### config.mk
export PLATFORM = asap7
export DESIGN_NAME = sr_window_ctrl
export DESIGN_NICKNAME = d
export VERILOG_FILES = /design/src/rtl/cnn_ctrl_pkg.sv /design/src/rtl/sr_pos_counter.sv /design/src/rtl/sr_window_ctrl.sv
export SDC_FILE = /design/constraint.sdc
export NUM_CORES = 1
export LEC_CHECK = 0
export BUFFER_PORTS_ARGS = -buffer_cell BUFx4_ASAP7_75t_R
export CAP_MARGIN = 30
export CORE_MARGIN = 1.2
export CORE_UTILIZATION = 45
export CORNER = TC
export CTS_CLUSTER_SIZE = 12
export DETAILED_ROUTE_END_ITERATION = 10
export PLACE_DENSITY_LB_ADDON = 0.3
export SYNTH_ARGS = -nofsm -noshare
export SYNTH_HDL_FRONTEND = slang
export SYNTH_SLANG_ARGS = --single-unit
### constraint.sdc
# times in ps, capacitances in fF
create_clock -name clock -period 510 [get_ports clock]
set_input_delay 76.5 -clock clock [delete_from_list [all_inputs] [get_ports clock]]
set_output_delay 76.5 -clock clock [all_outputs]
set_load 2 [all_outputs]
### src/rtl/cnn_ctrl_pkg.sv
// Shared definitions for the CNN window sequencers: controller state encoding,
// default geometry and the counter-width helper.
package cnn_ctrl_pkg;

  typedef enum logic [1:0] {
    IDLE,
    FILL,
    RUN,
    DRAIN
  } ctrl_state_e;

  localparam int unsigned DEF_DATA_WIDTH = 8;
  localparam int unsigned DEF_KERNEL     = 3;
  localparam int unsigned DEF_COLS       = 8;
  localparam int unsigned DEF_ROWS       = 8;
  localparam int unsigned DEF_STRIDE     = 1;

  // clog2 with a floor of one bit so that degenerate sizes still get a port
  function automatic int unsigned cnt_w(input int unsigned n);
    return (n > 1) ? $clog2(n) : 1;
  endfunction

endpackage

### src/rtl/sr_pos_counter.sv
// Raster column/row position counter with exact wrap at COLS-1 / ROWS-1
// and last-column / last-row flags.
module sr_pos_counter
  import cnn_ctrl_pkg::*;
#(
  parameter int unsigned COLS = DEF_COLS,
  parameter int unsigned ROWS = DEF_ROWS,
  localparam int unsigned COL_W = cnt_w(COLS),
  localparam int unsigned ROW_W = cnt_w(ROWS)
) (
  input  logic             clock,
  input  logic             reset,
  input  logic             clear,
  input  logic             advance,
  output logic [COL_W-1:0] col,
  output logic [ROW_W-1:0] row,
  output logic             col_last,
  output logic             row_last
);

  logic [COL_W-1:0] col_q, col_d;
  logic [ROW_W-1:0] row_q, row_d;

  assign col      = col_q;
  assign row      = row_q;
  assign col_last = (col_q == COL_W'(COLS - 1));
  assign row_last = (row_q == ROW_W'(ROWS - 1));

  always_comb begin
    col_d = col_q;
    row_d = row_q;
    if (clear) begin
      col_d = '0;
      row_d = '0;
    end else if (advance) begin
      if (col_last) begin
        col_d = '0;
        row_d = row_last ? '0 : row_q + 1'b1;
      end else begin
        col_d = col_q + 1'b1;
      end
    end
  end

  always_ff @(posedge clock or posedge reset) begin
    if (reset) begin
      col_q <= '0;
      row_q <= '0;
    end else begin
      col_q <= col_d;
      row_q <= row_d;
    end
  end

endmodule

### src/rtl/sr_window_ctrl.sv
// Sequencer for a KERNEL-deep parallel-out shift-register window fed by a raster stream.
// Optional column stride between emitted windows: define SR_CTRL_STRIDE_EN.
module sr_window_ctrl
  import cnn_ctrl_pkg::*;
#(
  parameter int unsigned DATA_WIDTH = DEF_DATA_WIDTH,
  parameter int unsigned KERNEL     = DEF_KERNEL,
  parameter int unsigned COLS       = DEF_COLS,
  parameter int unsigned ROWS       = DEF_ROWS,
  parameter int unsigned STRIDE     = DEF_STRIDE,
  localparam int unsigned COL_W = cnt_w(COLS),
  localparam int unsigned ROW_W = cnt_w(ROWS)
) (
  input  logic                  clock,
  input  logic                  reset,
  input  logic                  start,
  input  logic                  in_valid,
  input  logic [DATA_WIDTH-1:0] in_data,
  output logic                  in_ready,
  output logic                  sr_shift_en,
  output logic [DATA_WIDTH-1:0] sr_shift_in,
  output logic                  win_valid,
  input  logic                  win_ready,
  output logic [COL_W-1:0]      win_col,
  output logic [ROW_W-1:0]      win_row,
  output logic                  busy,
  output logic                  done
);

`ifdef SR_CTRL_STRIDE_EN
  localparam int unsigned STRIDE_EFF = (STRIDE < 1) ? 1 : STRIDE;
`else
  // STRIDE has no effect in this build; every RUN pixel emits
  localparam int unsigned STRIDE_EFF = STRIDE * 0 + 1;
`endif
  localparam int unsigned STR_W = cnt_w(STRIDE_EFF);
  localparam logic [COL_W-1:0] KM1 = COL_W'(KERNEL - 1);
  localparam logic [COL_W-1:0] KM2 = COL_W'(KERNEL - 2);

  ctrl_state_e      state_q, state_d;
  logic             win_valid_q, win_valid_d;
  logic [COL_W-1:0] win_col_q, win_col_d;
  logic [ROW_W-1:0] win_row_q, win_row_d;
  logic             busy_q, busy_d;
  logic             done_q, done_d;
  logic [STR_W-1:0] stride_q, stride_d, stride_cur;

  logic [COL_W-1:0] col;
  logic [ROW_W-1:0] row;
  logic             col_last, row_last;
  logic             accept, win_hs, emit;

  sr_pos_counter #(
    .COLS (COLS),
    .ROWS (ROWS)
  ) u_pos (
    .clock    (clock),
    .reset    (reset),
    .clear    (state_q == IDLE),
    .advance  (accept),
    .col      (col),
    .row      (row),
    .col_last (col_last),
    .row_last (row_last)
  );

  // Stall only while a window is held and not being consumed this cycle
  assign in_ready    = ((state_q == FILL) || (state_q == RUN)) && !(win_valid_q && !win_ready);
  assign accept      = in_valid && in_ready;
  assign win_hs      = win_valid_q && win_ready;
  assign sr_shift_en = accept;
  assign sr_shift_in = in_data;

  assign win_valid = win_valid_q;
  assign win_col   = win_col_q;
  assign win_row   = win_row_q;
  assign busy      = busy_q;
  assign done      = done_q;

  // First window of each row restarts the stride phase at zero
  always_comb begin
    stride_cur = (col == KM1) ? '0 : stride_q;
    emit       = (stride_cur == '0);
    stride_d   = stride_q;
    if (state_q == IDLE) begin
      stride_d = '0;
    end else if ((state_q == RUN) && accept) begin
      stride_d = (stride_cur == STR_W'(STRIDE_EFF - 1)) ? '0 : stride_cur + 1'b1;
    end
  end

  always_comb begin
    state_d     = state_q;
    win_valid_d = win_hs ? 1'b0 : win_valid_q;
    win_col_d   = win_col_q;
    win_row_d   = win_row_q;
    busy_d      = busy_q;
    done_d      = 1'b0;
    case (state_q)
      IDLE: begin
        if (start) begin
          state_d = FILL;
          busy_d  = 1'b1;
        end
      end
      FILL: begin
        if (accept && (col == KM2)) state_d = RUN;
      end
      RUN: begin
        if (accept) begin
          win_valid_d = emit;
          if (emit) begin
            win_col_d = col - KM1;
            win_row_d = row;
          end
          if (col_last) state_d = row_last ? DRAIN : FILL;
        end
      end
      DRAIN: begin
        if (!win_valid_q || win_ready) begin
          state_d = IDLE;
          busy_d  = 1'b0;
          done_d  = 1'b1;
        end
      end
      default: state_d = IDLE;
    endcase
  end

  always_ff @(posedge clock or posedge reset) begin
    if (reset) begin
      state_q     <= IDLE;
      win_valid_q <= 1'b0;
      win_col_q   <= '0;
      win_row_q   <= '0;
      busy_q      <= 1'b0;
      done_q      <= 1'b0;
      stride_q    <= '0;
    end else begin
      state_q     <= state_d;
      win_valid_q <= win_valid_d;
      win_col_q   <= win_col_d;
      win_row_q   <= win_row_d;
      busy_q      <= busy_d;
      done_q      <= done_d;
      stride_q    <= stride_d;
    end
  end

endmodule
### Word level (Yosys, flattened, before mapping)

Cells that the tools add are included.

| storage, ports and cells | value |
|---|---|
| flip-flop bits (word level) | 18 |
| bits of input ports | 13 |
| output and inout bits | 19 |
| word-level logic and storage cells | 72 |

| operators by class | value |
|---|---|
| add/sub/neg operators | 4 |
| equal/unequal tests | 12 |
| muxes and demuxes | 26 |
| bitwise logic cells | 1 |
| reductions and logical operators | 20 |

Operators with widths:

| cell | number |
|---|---|
| $mux W3 | 7 |
| $mux W2 | 6 |
| $mux W1 | 11 |
| $ne A2 B2 Y1 const B | 4 |
| $pmux W2 S4 | 1 |
| $reduce_bool A2 Y1 | 4 |
| $add A3 B1 Y3 const B | 2 |
| $eq A3 B3 Y1 const B | 2 |
| $logic_and A1 B1 Y1 | 6 |
| $reduce_and A3 Y1 | 2 |
| $reduce_and A5 Y1 | 1 |
| $eq A2 B2 Y1 const B | 2 |
| $eq A3 B1 Y1 const B | 1 |
| $eq A3 B2 Y1 const B | 1 |
| $logic_not A1 Y1 | 3 |
| $sub A3 B2 Y3 const B | 1 |
| $eq A2 B1 Y1 const B | 1 |
| $logic_not A2 Y1 | 1 |
| $logic_or A1 B1 Y1 | 2 |
| $ne A2 B1 Y1 const B | 1 |
| $pmux W1 S2 | 1 |
| $reduce_and A2 Y1 | 1 |
| $add A1 B1 Y1 const B | 1 |
| $not A1 Y1 | 1 |

### Depth between registers and ports, before layout

Gate-level depths: netlist of the first run.

| logic depth | value |
|---|---|
| depth after elaboration | 8 |
| depth in mapped cells | 6 |
| mapped depth without buffers | 4 |

### By module

Synthesis of the first run repeated with hierarchy kept, for this count alone.

| unflattened totals | value |
|---|---|
| cell total of the unflattened synthesis | 107 |
| area, all modules | 14.405 um^2 |

Modules (own cells, without submodules):

| module | times used | cells each | area an instance (um^2) | seq. area each (um^2) |
|---|---|---|---|---|
| sr_window_ctrl | 1 | 71 | 9.171 | 4.170 |
| sr_pos_counter | 1 | 36 | 5.234 | 2.274 |

### Least setup slack after synthesis of the first run

Ideal clock, no wire load.

| timing | value |
|---|---|
| kind | register to register |
| start | register state_q[1] |
| end | register u_pos.row_q[2] (netlist: u_pos.row[2]) |
| library setup time | 20.2 ps |
| arrival time | 230.4 ps |
| required time | 489.8 ps |
| slack | 259.4 ps |
| cell stages (with the launch flop) | 7 |
| path buffers | 2 |
| clock period less this slack | 250.6 ps |
| cell sequence | DFFASRHQNx1 > BUFx12f > XNOR2x1 > OR5x1 > BUFx6f > OAI21x1 > AND3x2 |

| on the way | value |
|---|---|
| cells in the longest elaborated chain, start to end | 6 |
| elaborated cells on any way between the ends | 10 |
| those cells by class | 2 x eq/ne; 1 x mux; 7 x reduce/logical |

RTL lines:

| element | RTL line | RTL |
|---|---|---|
| from (decl) | sr_window_ctrl.sv:40 | `ctrl_state_e state_q, state_d;` |
| from (signal assigned) | sr_window_ctrl.sv:140 | `state_q <= state_d;` |
| $eq A2 B1 Y1 / $eq A2 B2 Y1 (equally long branches) | sr_window_ctrl.sv:68 | `assign in_ready = ((state_q == FILL) \|\| (state_q == RUN)) && !(win_valid_q && !win_ready);` |
| $logic_or A1 B1 Y1 | sr_window_ctrl.sv:68 |  |
| $logic_and A1 B1 Y1 | sr_window_ctrl.sv:68 |  |
| $logic_and A1 B1 Y1 | sr_window_ctrl.sv:69 | `assign accept = in_valid && in_ready;` |
| $reduce_bool A2 Y1 (no line) | n/a |  |
| $reduce_and A2 Y1 (no line) | n/a |  |
| to (signal assigned) | sr_pos_counter.sv:51 | `row_q <= row_d;` |
| to (decl) | sr_pos_counter.sv:22 | `logic [ROW_W-1:0] row_q, row_d;` |

Parallel ways exist; a longest one is shown, timed or not.
A chain may end at the register's enable or synchronous reset.

### Worst setup path in the final report of the first run

| timing | value |
|---|---|
| start | register state_q[1] |
| end | output sr_shift_en |

| on the way | value |
|---|---|
| cells in the longest elaborated chain, start to end | 4 |
| elaborated cells on any way between the ends | 5 |
| those cells by class | 2 x eq/ne; 3 x reduce/logical |

RTL lines:

| element | RTL line | RTL |
|---|---|---|
| $eq A2 B1 Y1 / $eq A2 B2 Y1 (equally long branches) | sr_window_ctrl.sv:68 |  |
| $logic_or A1 B1 Y1 (*) | sr_window_ctrl.sv:68 |  |
| $logic_and A1 B1 Y1 (*) | sr_window_ctrl.sv:68 |  |
| $logic_and A1 B1 Y1 (*) | sr_window_ctrl.sv:69 |  |
| to (decl) | sr_window_ctrl.sv:20 | `output logic sr_shift_en,` |

Mark *: on every way between the ends. The rest lies on a longest branch, timed or not.

==> flow_metrics.tcl, run 1 <==
set metrics [dict create \
    initial_core_util_pct 47.09 \
    cp_slowest_stage_delay_ps 100 \
    h-tree-depth 1 \
    max_slew.worst_pin.slew_ps 141.7 \
    clk_latency_ps 44 \
    ctsLongestPathBuffers 2 \
    p_int_w 0.0001283 \
    clock_sinks 17 \
    switchingPower_w 0.00007882 \
    hp-class "in -> reg" \
    slew_headroom_pct 55.71 \
    rsz_0062_raised_after_global_routing "no" \
    path_delay_family "flip-flops" \
    crit_type "reg -> out" \
    grt_start_max_net_pins 18 \
    routed-wl-m3_um 101 \
    layout.area.seq_um2 6.444 \
    placement_rows 20 \
    port_buffers 15 \
    power-per-cell-area_nw_per_um2 12420 \
    numCtsBuffers 3 \
    hp-start "start" \
    final_period_minus_worst_setup_slack_ps 317.1 \
    globalRoute.totalOverflow 0 \
    worst_setup_hold_path_clk_slew_ps 30 \
    cts.repair_timing.setup_buffer_count 0 \
    post_drt_wl_per_cell_um 1.354 \
    final_nets 138 \
    grt_first_pass_wirelength_um 388 \
    ioPinCount 32 \
    crit-reg2reg-launch "state_q[1]" \
    timing.final.hold_violations 0 \
    worst_setup_path_startpoint "state_q[1]" \
    instances_no_fill 164 \
    sw_frac_of_total_pct 38.06 \
    power.combinational.fraction_pct 50.1 \
    vias 877 \
    drv.max_cap_violation_count 0 \
    fp.dieArea_um2 64.10 \
    drtPass1Iterations 2 \
    layout-drive-gt1-share_pct 31.45 \
    post-route-period-util_pct 62.17 \
    cts.root.buffer_cell "BUFx2_ASAP7_75t_R" \
    highest_net_fanout_along_the_worst_path 9 \
    cp-end-kind "primary output" \
    grt_pass1_vias 837 \
    final.fill_count 156 \
    route.detailed.drc 0 \
    wl_m4_um 26 \
    finalSetupViolCount 0 \
    timing.rr.end "u_pos.row[2]" \
    netlist_area_um2 14.14 \
    synthesis.area_per_instance_um2 0.1387 \
    max_freq_mhz 3154 \
    leakage_nw 10.81 \
    fin_tns_setup_ps 0 \
    fp.dieW_um 8.006 \
    placed_cells 160 \
    setup.reg_to_reg.worst_slack_ps 226 \
    tritoncts "done" \
    drt-initial-drc-count 32 \
    irDropWorstVdd_v 0.004657 \
    critical_path_buf_inv_count 1 \
    globalRouteTotalUtil_pct 4.535 \
    final_max_slew_viol_count 0 \
    cts_hold_repair.buffers 0 \
    multiInputGateArea_um2 5.584 \
    synth_seq_area_share_pct 45.57 \
    timing.critical_path.required_ps 434 \
    sequentialPowerShare_pct 36.9 \
    die_h_um 8.006 \
    ant_nets 0 \
    status "finished, final reports clean" \
    setup.worst_path.start_class "flop" \
    clockPowerShare_pct 12.9 \
    cp_num_cells 3 \
    post_cts_resized 0 \
    critical_path.endpoint "sr_shift_en" \
    worst_r2r_path_depth 4 \
    crit_path_cell_trace "XNOR2x1 > NOR2x1 > BUFx4" \
    route.detailed.vias_per_inst 5.348 \
    dp_hpwl_um 176.7 \
    worst_path_max_delay_cell "DFFASRHQNx1_ASAP7_75t_R" \
    antenna_cells 0 \
    core_region_area_um2 30.03 \
    netlist_instances 102 \
    yosys_cell_types 23 \
    m2_routed_length_um 79 \
    ys_seq_elements 17 \
    synth-warning-count 1 \
    critical_path_arrival_ps 241 \
    finalWeightedCongestion 0.4746 \
    wl_um 222 \
    clock_skew_ps 3.319 \
    flow.area_growth_from_synthesis_pct 17.93 \
]
flip-flops by register name (all words and copies together) (netlist names):
| name | flops |
|---|---|
| win_col | 3 |
| busy | 1 |
| win_valid | 1 |
| u_pos.col | 3 |
| win_row | 3 |
| state_q | 2 |
| u_pos.row | 3 |
| done | 1 |
cell usage in the layout (no fill, tap or decap), types with 2 or more instances in the layout:
master	Yosys	final
OR2x2_ASAP7_75t_R	2	2
INVx1_ASAP7_75t_R	18	18
OA211x2_ASAP7_75t_R	3	3
TIEHIx1_ASAP7_75t_R	1	17
OAI21x1_ASAP7_75t_R	7	7
AND2x2_ASAP7_75t_R	3	3
NAND2x1_ASAP7_75t_R	9	9
AND3x2_ASAP7_75t_R	2	2
BUFx4_ASAP7_75t_R	0	15
XNOR2x1_ASAP7_75t_R	2	2
DFFASRHQNx1_ASAP7_75t_R	17	17
OR3x1_ASAP7_75t_R	5	5
NOR2x1_ASAP7_75t_R	4	4
OA21x2_ASAP7_75t_R	8	8
XOR2x2_ASAP7_75t_R	2	2
BUFx2_ASAP7_75t_R	10	3
tightest hold or removal path, delay by kind of cell:
| family | cells | cell delay [ps] |
|---|---|---|
| compound gates | 1 | 9 |
| buf+inv | 2 | 32 |
layer usage:
layer  share of wire (%)  up-vias  GRT usage, %
M1                     -      338             -
M2                    36      472         9.157
M3                    45       40         8.491
M4                    12       27         2.418
M5                   6.3        0         2.286
M6                     0        0             0
M7                     0        -             0
synthesized netlist by cell type:
cell type	count	area, µm²
INVx1_ASAP7_75t_R	18	0.7873
DFFASRHQNx1_ASAP7_75t_R	17	6.444
BUFx2_ASAP7_75t_R	10	0.7290
NAND2x1_ASAP7_75t_R	9	0.7873
OA21x2_ASAP7_75t_R	8	0.8165
OAI21x1_ASAP7_75t_R	7	0.8165
OR3x1_ASAP7_75t_R	5	0.4374
NOR2x1_ASAP7_75t_R	4	0.3499
AND2x2_ASAP7_75t_R	3	0.2624
OA211x2_ASAP7_75t_R	3	0.3499
AND3x2_ASAP7_75t_R	2	0.2041
BUFx6f_ASAP7_75t_R	2	0.2916
OR2x2_ASAP7_75t_R	2	0.1750
XNOR2x1_ASAP7_75t_R	2	0.3499
XOR2x2_ASAP7_75t_R	2	0.3208
AND5x1_ASAP7_75t_R	1	0.1166
AO21x1_ASAP7_75t_R	1	0.08748
AOI22x1_ASAP7_75t_R	1	0.1458
BUFx12f_ASAP7_75t_R	1	0.2624
OAI22x1_ASAP7_75t_R	1	0.1458
OR4x1_ASAP7_75t_R	1	0.1021
OR5x1_ASAP7_75t_R	1	0.1166
TIEHIx1_ASAP7_75t_R	1	0.04374
how the worst min path moves through the flow:
stage                     endpoint  slack [ps]  cells after the start
after floorplan               busy          55                      1
after global placement        busy          58                      1
after detailed placement      busy          58                      1
after CTS                     busy          53                      3
after global routing          busy          53                      3
final                         busy          54                      3
power groups by stage:
stage / Clock [W] / Combinational [W] / Sequential [W]
after detailed placement: 0 / 0.000105 / 0.0000780
after floorplan: 0 / 0.0000924 / 0.0000696
after global placement: 0 / 0.000104 / 0.0000774
after global routing: 0.0000284 / 0.000110 / 0.0000782
final: 0.0000267 / 0.000104 / 0.0000765
after CTS: 0.0000273 / 0.000105 / 0.0000768
cell type report:
cell class	count	share of cell area, %
clock buffers	4	2.535
well taps	40	6.993
multi-input cells	53	33.48
inverters	18	4.720
flip-flops and latches	17	38.64
repair buffers	15	9.178
tie cells	17	4.458
metrics by stage:
step | total power (W) | instance area (µm²) | hold WS (ps) | setup WS [ps] | utilization (%)
3_3_place_gp | 0.0001812 | 16.26 | 57.87 | 235.4 | 54.13
4_1_cts | 0.0002092 | 16.68 | 52.95 | 193.0 | 55.53
6_report | 0.0002071 | 16.68 | 53.96 | 192.9 | 55.53
3_5_place_dp | 0.0001825 | 16.26 | 57.82 | 231.4 | 54.13
2_1_floorplan | 0.0001620 | 14.84 | 55.46 | 259.4 | -
5_1_grt | 0.0002169 | 16.68 | 52.81 | 184.7 | 55.53
logic make-up after synthesis:
| kind of cell | count (synthesis) | synth area share (%) |
|---|---|---|
| and+or+nand+nor | 28 | 18.04 |
| DFF | 17 | 45.57 |
| AOI/OAI and AO/OA | 21 | 16.70 |
| buffers and inverters | 31 | 14.64 |
| other | 1 | 0.3093 |
| xor gates and xnor gates | 4 | 4.742 |
No activity file was read; power rests on OpenSTA's default activity.
==> run 2: changes to the inputs <==
Clock period 510 ps to 300 ps, I/O delays scaled along.
==> run 2 against run 1 <==
Non-clock buffer count is 3 higher. Utilization grew 0.44 points. Design area grew 0.79%. Flip-flop and latch count unchanged. Sequential power increased by 61%. Highest routed layer unchanged.
==> flow_metrics.tcl, run 2 (synthesis results as in run 1) <==
set metrics [dict create \
    route.detailed.vias_per_inst 5.341 \
    clock_sinks 17 \
    grt_pass1_vias 868 \
    most_used_cells_in_the_layout_excluding_fill_and_tap_cells "18 x INVx1_ASAP7_75t_R, 17 x DFFASRHQNx1_ASAP7_75t_R, 17 x TIEHIx1_ASAP7_75t_R" \
    antenna_cells 0 \
    timing.final.hold_violations 0 \
    cts.root.buffer_cell "BUFx2_ASAP7_75t_R" \
    max_freq_mhz 3700 \
    ctsLongestPathBuffers 2 \
    cp-end-kind "flop" \
    max_slew.worst_pin.slew_ps 143.4 \
    finalWeightedCongestion 0.4670 \
    flow.area_growth_from_synthesis_pct 18.86 \
    initial_core_util_pct 47.09 \
    leakage_nw 10.94 \
    most_common_cell_after_layout_fill_and_taps_aside "INVx1_ASAP7_75t_R" \
    cts_hold_repair.buffers 0 \
    timing.critical_path.required_ps 327 \
    final_nets 141 \
    dp_hpwl_um 178.9 \
    numCtsBuffers 3 \
    irDropWorstVdd_v 0.007919 \
    globalRouteTotalUtil_pct 4.744 \
    port_buffers 15 \
    finalCoreUtilization_pct 55.97 \
    crit_type "reg -> reg" \
    power-per-cell-area_nw_per_um2 20740 \
    cts.repair_timing.setup_buffer_count 0 \
    routed-wl-m3_um 102 \
    post_drt_wl_per_cell_um 1.365 \
    highest_net_fanout_along_the_worst_path 6 \
    core_region_area_um2 30.03 \
    worst_setup_hold_path_clk_slew_ps 32 \
    worst_r2r_path_depth 4 \
    slew_headroom_pct 55.20 \
    globalRoute.totalOverflow 0 \
    final_max_slew_viol_count 0 \
    route.detailed.drc 0 \
    drv.max_cap_violation_count 0 \
    drt-initial-drc-count 25 \
    m4_usage_pct 2.666 \
    hp-class "in -> reg" \
    grt_start_max_net_pins 18 \
    ioPinCount 32 \
    drtPass1Iterations 2 \
    clk_latency_ps 45 \
    fin_tns_setup_ps 0 \
    tritoncts "done" \
    placement_rows 20 \
    finalSetupViolCount 0 \
    setup.worst_path.start_class "flop" \
    fp.dieW_um 8.006 \
    post_cts_resized 0 \
    m2_routed_length_um 87 \
    grt_util_m2_pct 9.748 \
    globalRoutem3Util_pct 8.444 \
    status "finished, final reports clean" \
    wl_um 228 \
    critical_path_arrival_ps 297 \
    fp.dieArea_um2 64.10 \
    instances_no_fill 167 \
    placed_cells 163 \
    grt_first_pass_wirelength_um 404 \
    global_route.peak_usage_layer "M2" \
    vias 892 \
    post-route-period-util_pct 90.10 \
    h-tree-depth 1 \
    die_h_um 8.006 \
    ant_nets 0 \
    min_delay_path_depth 3 \
    wl_m4_um 22 \
    clock_skew_ps 4.966 \
    layout-drive-gt1-share_pct 33.07 \
    rsz_0062_raised_after_global_routing "no" \
    final_period_minus_worst_setup_slack_ps 270.3 \
]
## run 2: cell types whose count changed in the layout (fill, tap and decap cells not counted), sizes merged
cell / before / now
BUF: 19 / 22
## run 2: power by group
part | switching [W] | total, W | internal, W
combinational | 0.0000894 | 0.000191 | 0.000102
sequential | 0.0000249 | 0.000123 | 0.0000978
clock | 0.0000210 | 0.0000346 | 0.0000136
total | 0.000135 | 0.000349 | 0.000213
## run 2: layout make-up
| type | count | area, µm² |
|---|---|---|
| fillers | 154 | 13.22 |
| clock buffers | 4 | 0.2916 |
| flip-flops and latches | 17 | 6.444 |
| tie cells | 17 | 0.7436 |
| repair buffers | 18 | 1.793 |
| multi-input cells | 53 | 5.584 |
| inverters | 18 | 0.7873 |
| well taps | 40 | 1.166 |
## run 2: worst max-delay path, stage by stage, from the launching register on
cell and delay, ps:
DFFASRHQNx1_ASAP7_75t_R 90, XNOR2x1_ASAP7_75t_R 41, OR5x1_ASAP7_75t_R 73, OAI21x1_ASAP7_75t_R 19, AND3x2_ASAP7_75t_R 29
## run 2: per-layer routing
metal,up-vias,share of wire (%)
M1,343,-
M2,488,38
M3,33,45
M4,28,9.6
M5,0,7.0
M6,0,0
M7,-,0
## run 2: per-stage QoR
step	hold WS (ps)	total power, W	setup slack [ps]	cell area (µm²)
after floorplan	48.42	0.0002753	49.45	14.84
after global placement	57.74	0.0003162	40.42	16.52
after detailed placement	57.65	0.0003176	37.21	16.52
after CTS	23.56	0.0003510	31.19	16.81
after global routing	22.28	0.0003650	23.10	16.81
final	23.85	0.0003487	29.71	16.81
## run 2: path summary, 6_finish.rpt
check,from,to,slack (ps)
worst max-delay path,state_q[0],u_pos.row[2],30
worst min-delay path,start,busy,24
worst max register to register,state_q[0],u_pos.row[2],30
worst min register to register,busy,busy,57
max in group asynchronous,reset,u_pos.row[1],235
min in group asynchronous,reset,win_col[2],36
==> run 3: changes to the inputs <==
Settings changed: CORE_ASPECT_RATIO set to 1.4.
==> run 3 against run 2 <==
Flip-flop and latch count is the same. Clock power grew 33%. Final cell count grew 3.6%. Worst setup slack lost 2.3 ps. Die area grew 0.57%. Fmax shrank 0.85%. Count of clock-buffer cells in the layout is the same. Largest cell class unchanged. Critical path type unchanged. Sequential power is essentially flat. Global-route usage shrank 0.060 points.
==> flow_metrics.tcl, run 3 (synthesis results as in run 1) <==
set metrics [dict create \
    status "finished, final reports clean" \
    final_period_minus_worst_setup_slack_ps 272.6 \
    initial_core_util_pct 47.00 \
    die_h_um 9.032 \
    post_drt_wl_per_cell_um 1.272 \
    post-route-period-util_pct 90.87 \
    grt_util_m2_pct 8.844 \
    flow.area_growth_from_synthesis_pct 20.20 \
    fp.dieArea_um2 64.46 \
    irDropWorstVdd_v 0.005267 \
    postPlaceCellArea_um2 16.58 \
    finalSetupViolCount 0 \
    fp.dieW_um 7.137 \
    timing.final.hold_violations 0 \
    ioPinCount 32 \
    grt_start_max_net_pins 18 \
    drtPass1Iterations 2 \
    global_route.peak_usage_layer "M3" \
    power-per-cell-area_nw_per_um2 21000 \
    vias 886 \
    multiInputGateArea_um2 5.584 \
    port_buffers 15 \
    ant_nets 0 \
    placed_cells 169 \
    route.detailed.vias_per_inst 5.121 \
    worst_setup_hold_path_clk_slew_ps 31 \
    post_cts_resized 0 \
    timing.critical_path.required_ps 329 \
    clk_latency_ps 45 \
    max_slew.worst_pin.slew_ps 138.6 \
    crit_type "reg -> reg" \
    highest_net_fanout_along_the_worst_path 6 \
    rsz_0062_raised_after_global_routing "no" \
    hp-class "in -> reg" \
    cp-end-kind "flop" \
    drv.max_cap_violation_count 0 \
    finalWeightedCongestion 0.4888 \
    cts_hold_repair.buffers 0 \
    setup.worst_path.start_class "flop" \
    critical_path_arrival_ps 302 \
    slew_headroom_pct 56.67 \
    clock_skew_ps 3.848 \
    placement_rows 24 \
    wl_um 220 \
    finish.instance_area_um2 17.00 \
    most_common_cell_after_layout_fill_and_taps_aside "INVx1_ASAP7_75t_R" \
    fin_tns_setup_ps 0 \
    layout.area.seq_um2 6.444 \
    grt_pass1_vias 841 \
    route.detailed.drc 0 \
    layout-drive-gt1-share_pct 32.00 \
    numCtsBuffers 3 \
    ctsLongestPathBuffers 2 \
    tritoncts "done" \
    instances_no_fill 173 \
    cts.root.buffer_cell "BUFx2_ASAP7_75t_R" \
    dp_hpwl_um 178.5 \
    core_region_area_um2 30.09 \
    m4_usage_pct 1.442 \
    cts.repair_timing.setup_buffer_count 0 \
    final_max_slew_viol_count 0 \
    most_used_cells_in_the_layout_excluding_fill_and_tap_cells "18 x INVx1_ASAP7_75t_R, 17 x DFFASRHQNx1_ASAP7_75t_R, 17 x TIEHIx1_ASAP7_75t_R" \
    globalRoute.totalOverflow 0 \
    antenna_cells 0 \
    grt_first_pass_wirelength_um 379 \
    globalRoutem3Util_pct 9.891 \
    leakage_nw 10.92 \
    drt-initial-drc-count 6 \
    final.fill_count 185 \
    h-tree-depth 1 \
    clock_sinks 17 \
    globalRouteTotalUtil_pct 4.685 \
    max_freq_mhz 3668 \
    final_nets 139 \
]
## run 3: changes by cell type in the layout (fill, tap and decap cells not counted)
cell	delta
BUFx10_ASAP7_75t_R	+1
BUFx2_ASAP7_75t_R	-1
BUFx3_ASAP7_75t_R	-2
## run 3: final timing paths
kind | startpoint | end | slack (ps) | cells after the start
worst max-delay path | state_q[0] | u_pos.row[2] | 27 | 4
worst min-delay path | start | busy | 22 | 3
min in group asynchronous | reset | win_row[1] | 35 | 2
worst min register to register | busy | busy | 59 | 1
worst max register to register | state_q[0] | u_pos.row[2] | 27 | 4
max in group asynchronous | reset | u_pos.col[2] | 238 | 2
## run 3: metrics by stage
stage | hold WS, ps | utilization, % | setup slack, ps | total power (W)
floorplan | 48.42 | - | 49.45 | 0.0002753
global placement | 57.67 | 55.09 | 36.45 | 0.0003118
detailed placement | 60.29 | 55.09 | 32.07 | 0.0003141
CTS | 22.08 | 56.49 | 28.81 | 0.0003587
global route | 21.18 | 56.49 | 21.23 | 0.0003716
finish | 22.41 | 56.49 | 27.39 | 0.0003570
## run 3: where the power goes
| part | internal (W) | switching (W) | total, W |
|---|---|---|---|
| registers | 0.0000978 | 0.0000270 | 0.000125 |
| logic | 0.0000984 | 0.0000879 | 0.000186 |
| clock network | 0.0000243 | 0.0000216 | 0.0000459 |
| total | 0.000220 | 0.000136 | 0.000357 |
## run 3: worst max-delay path, stage by stage, from the launching register on
cell and delay (ps):
DFFASRHQNx1_ASAP7_75t_R 90, XNOR2x1_ASAP7_75t_R 42, OR5x1_ASAP7_75t_R 74, OAI21x1_ASAP7_75t_R 19, AND3x2_ASAP7_75t_R 29
## run 3: cell type report
cell class	instances	area share, %
clock buffer	4	2.487
inverter	18	4.631
multi-input combinational	53	32.85
sequential	17	37.91
tap	48	8.233
tie	17	4.374
timing repair buffer	16	9.520
## run 3: layer usage
| metal | wire (µm) | vias to the layer above |
|---|---|---|
| M7 | 0 | - |
| M1 | - | 340 |
| M2 | 74 | 470 |
| M5 | 13 | 4 |
| M6 | 0 | 0 |
| M3 | 114 | 50 |
| M4 | 17 | 22 |
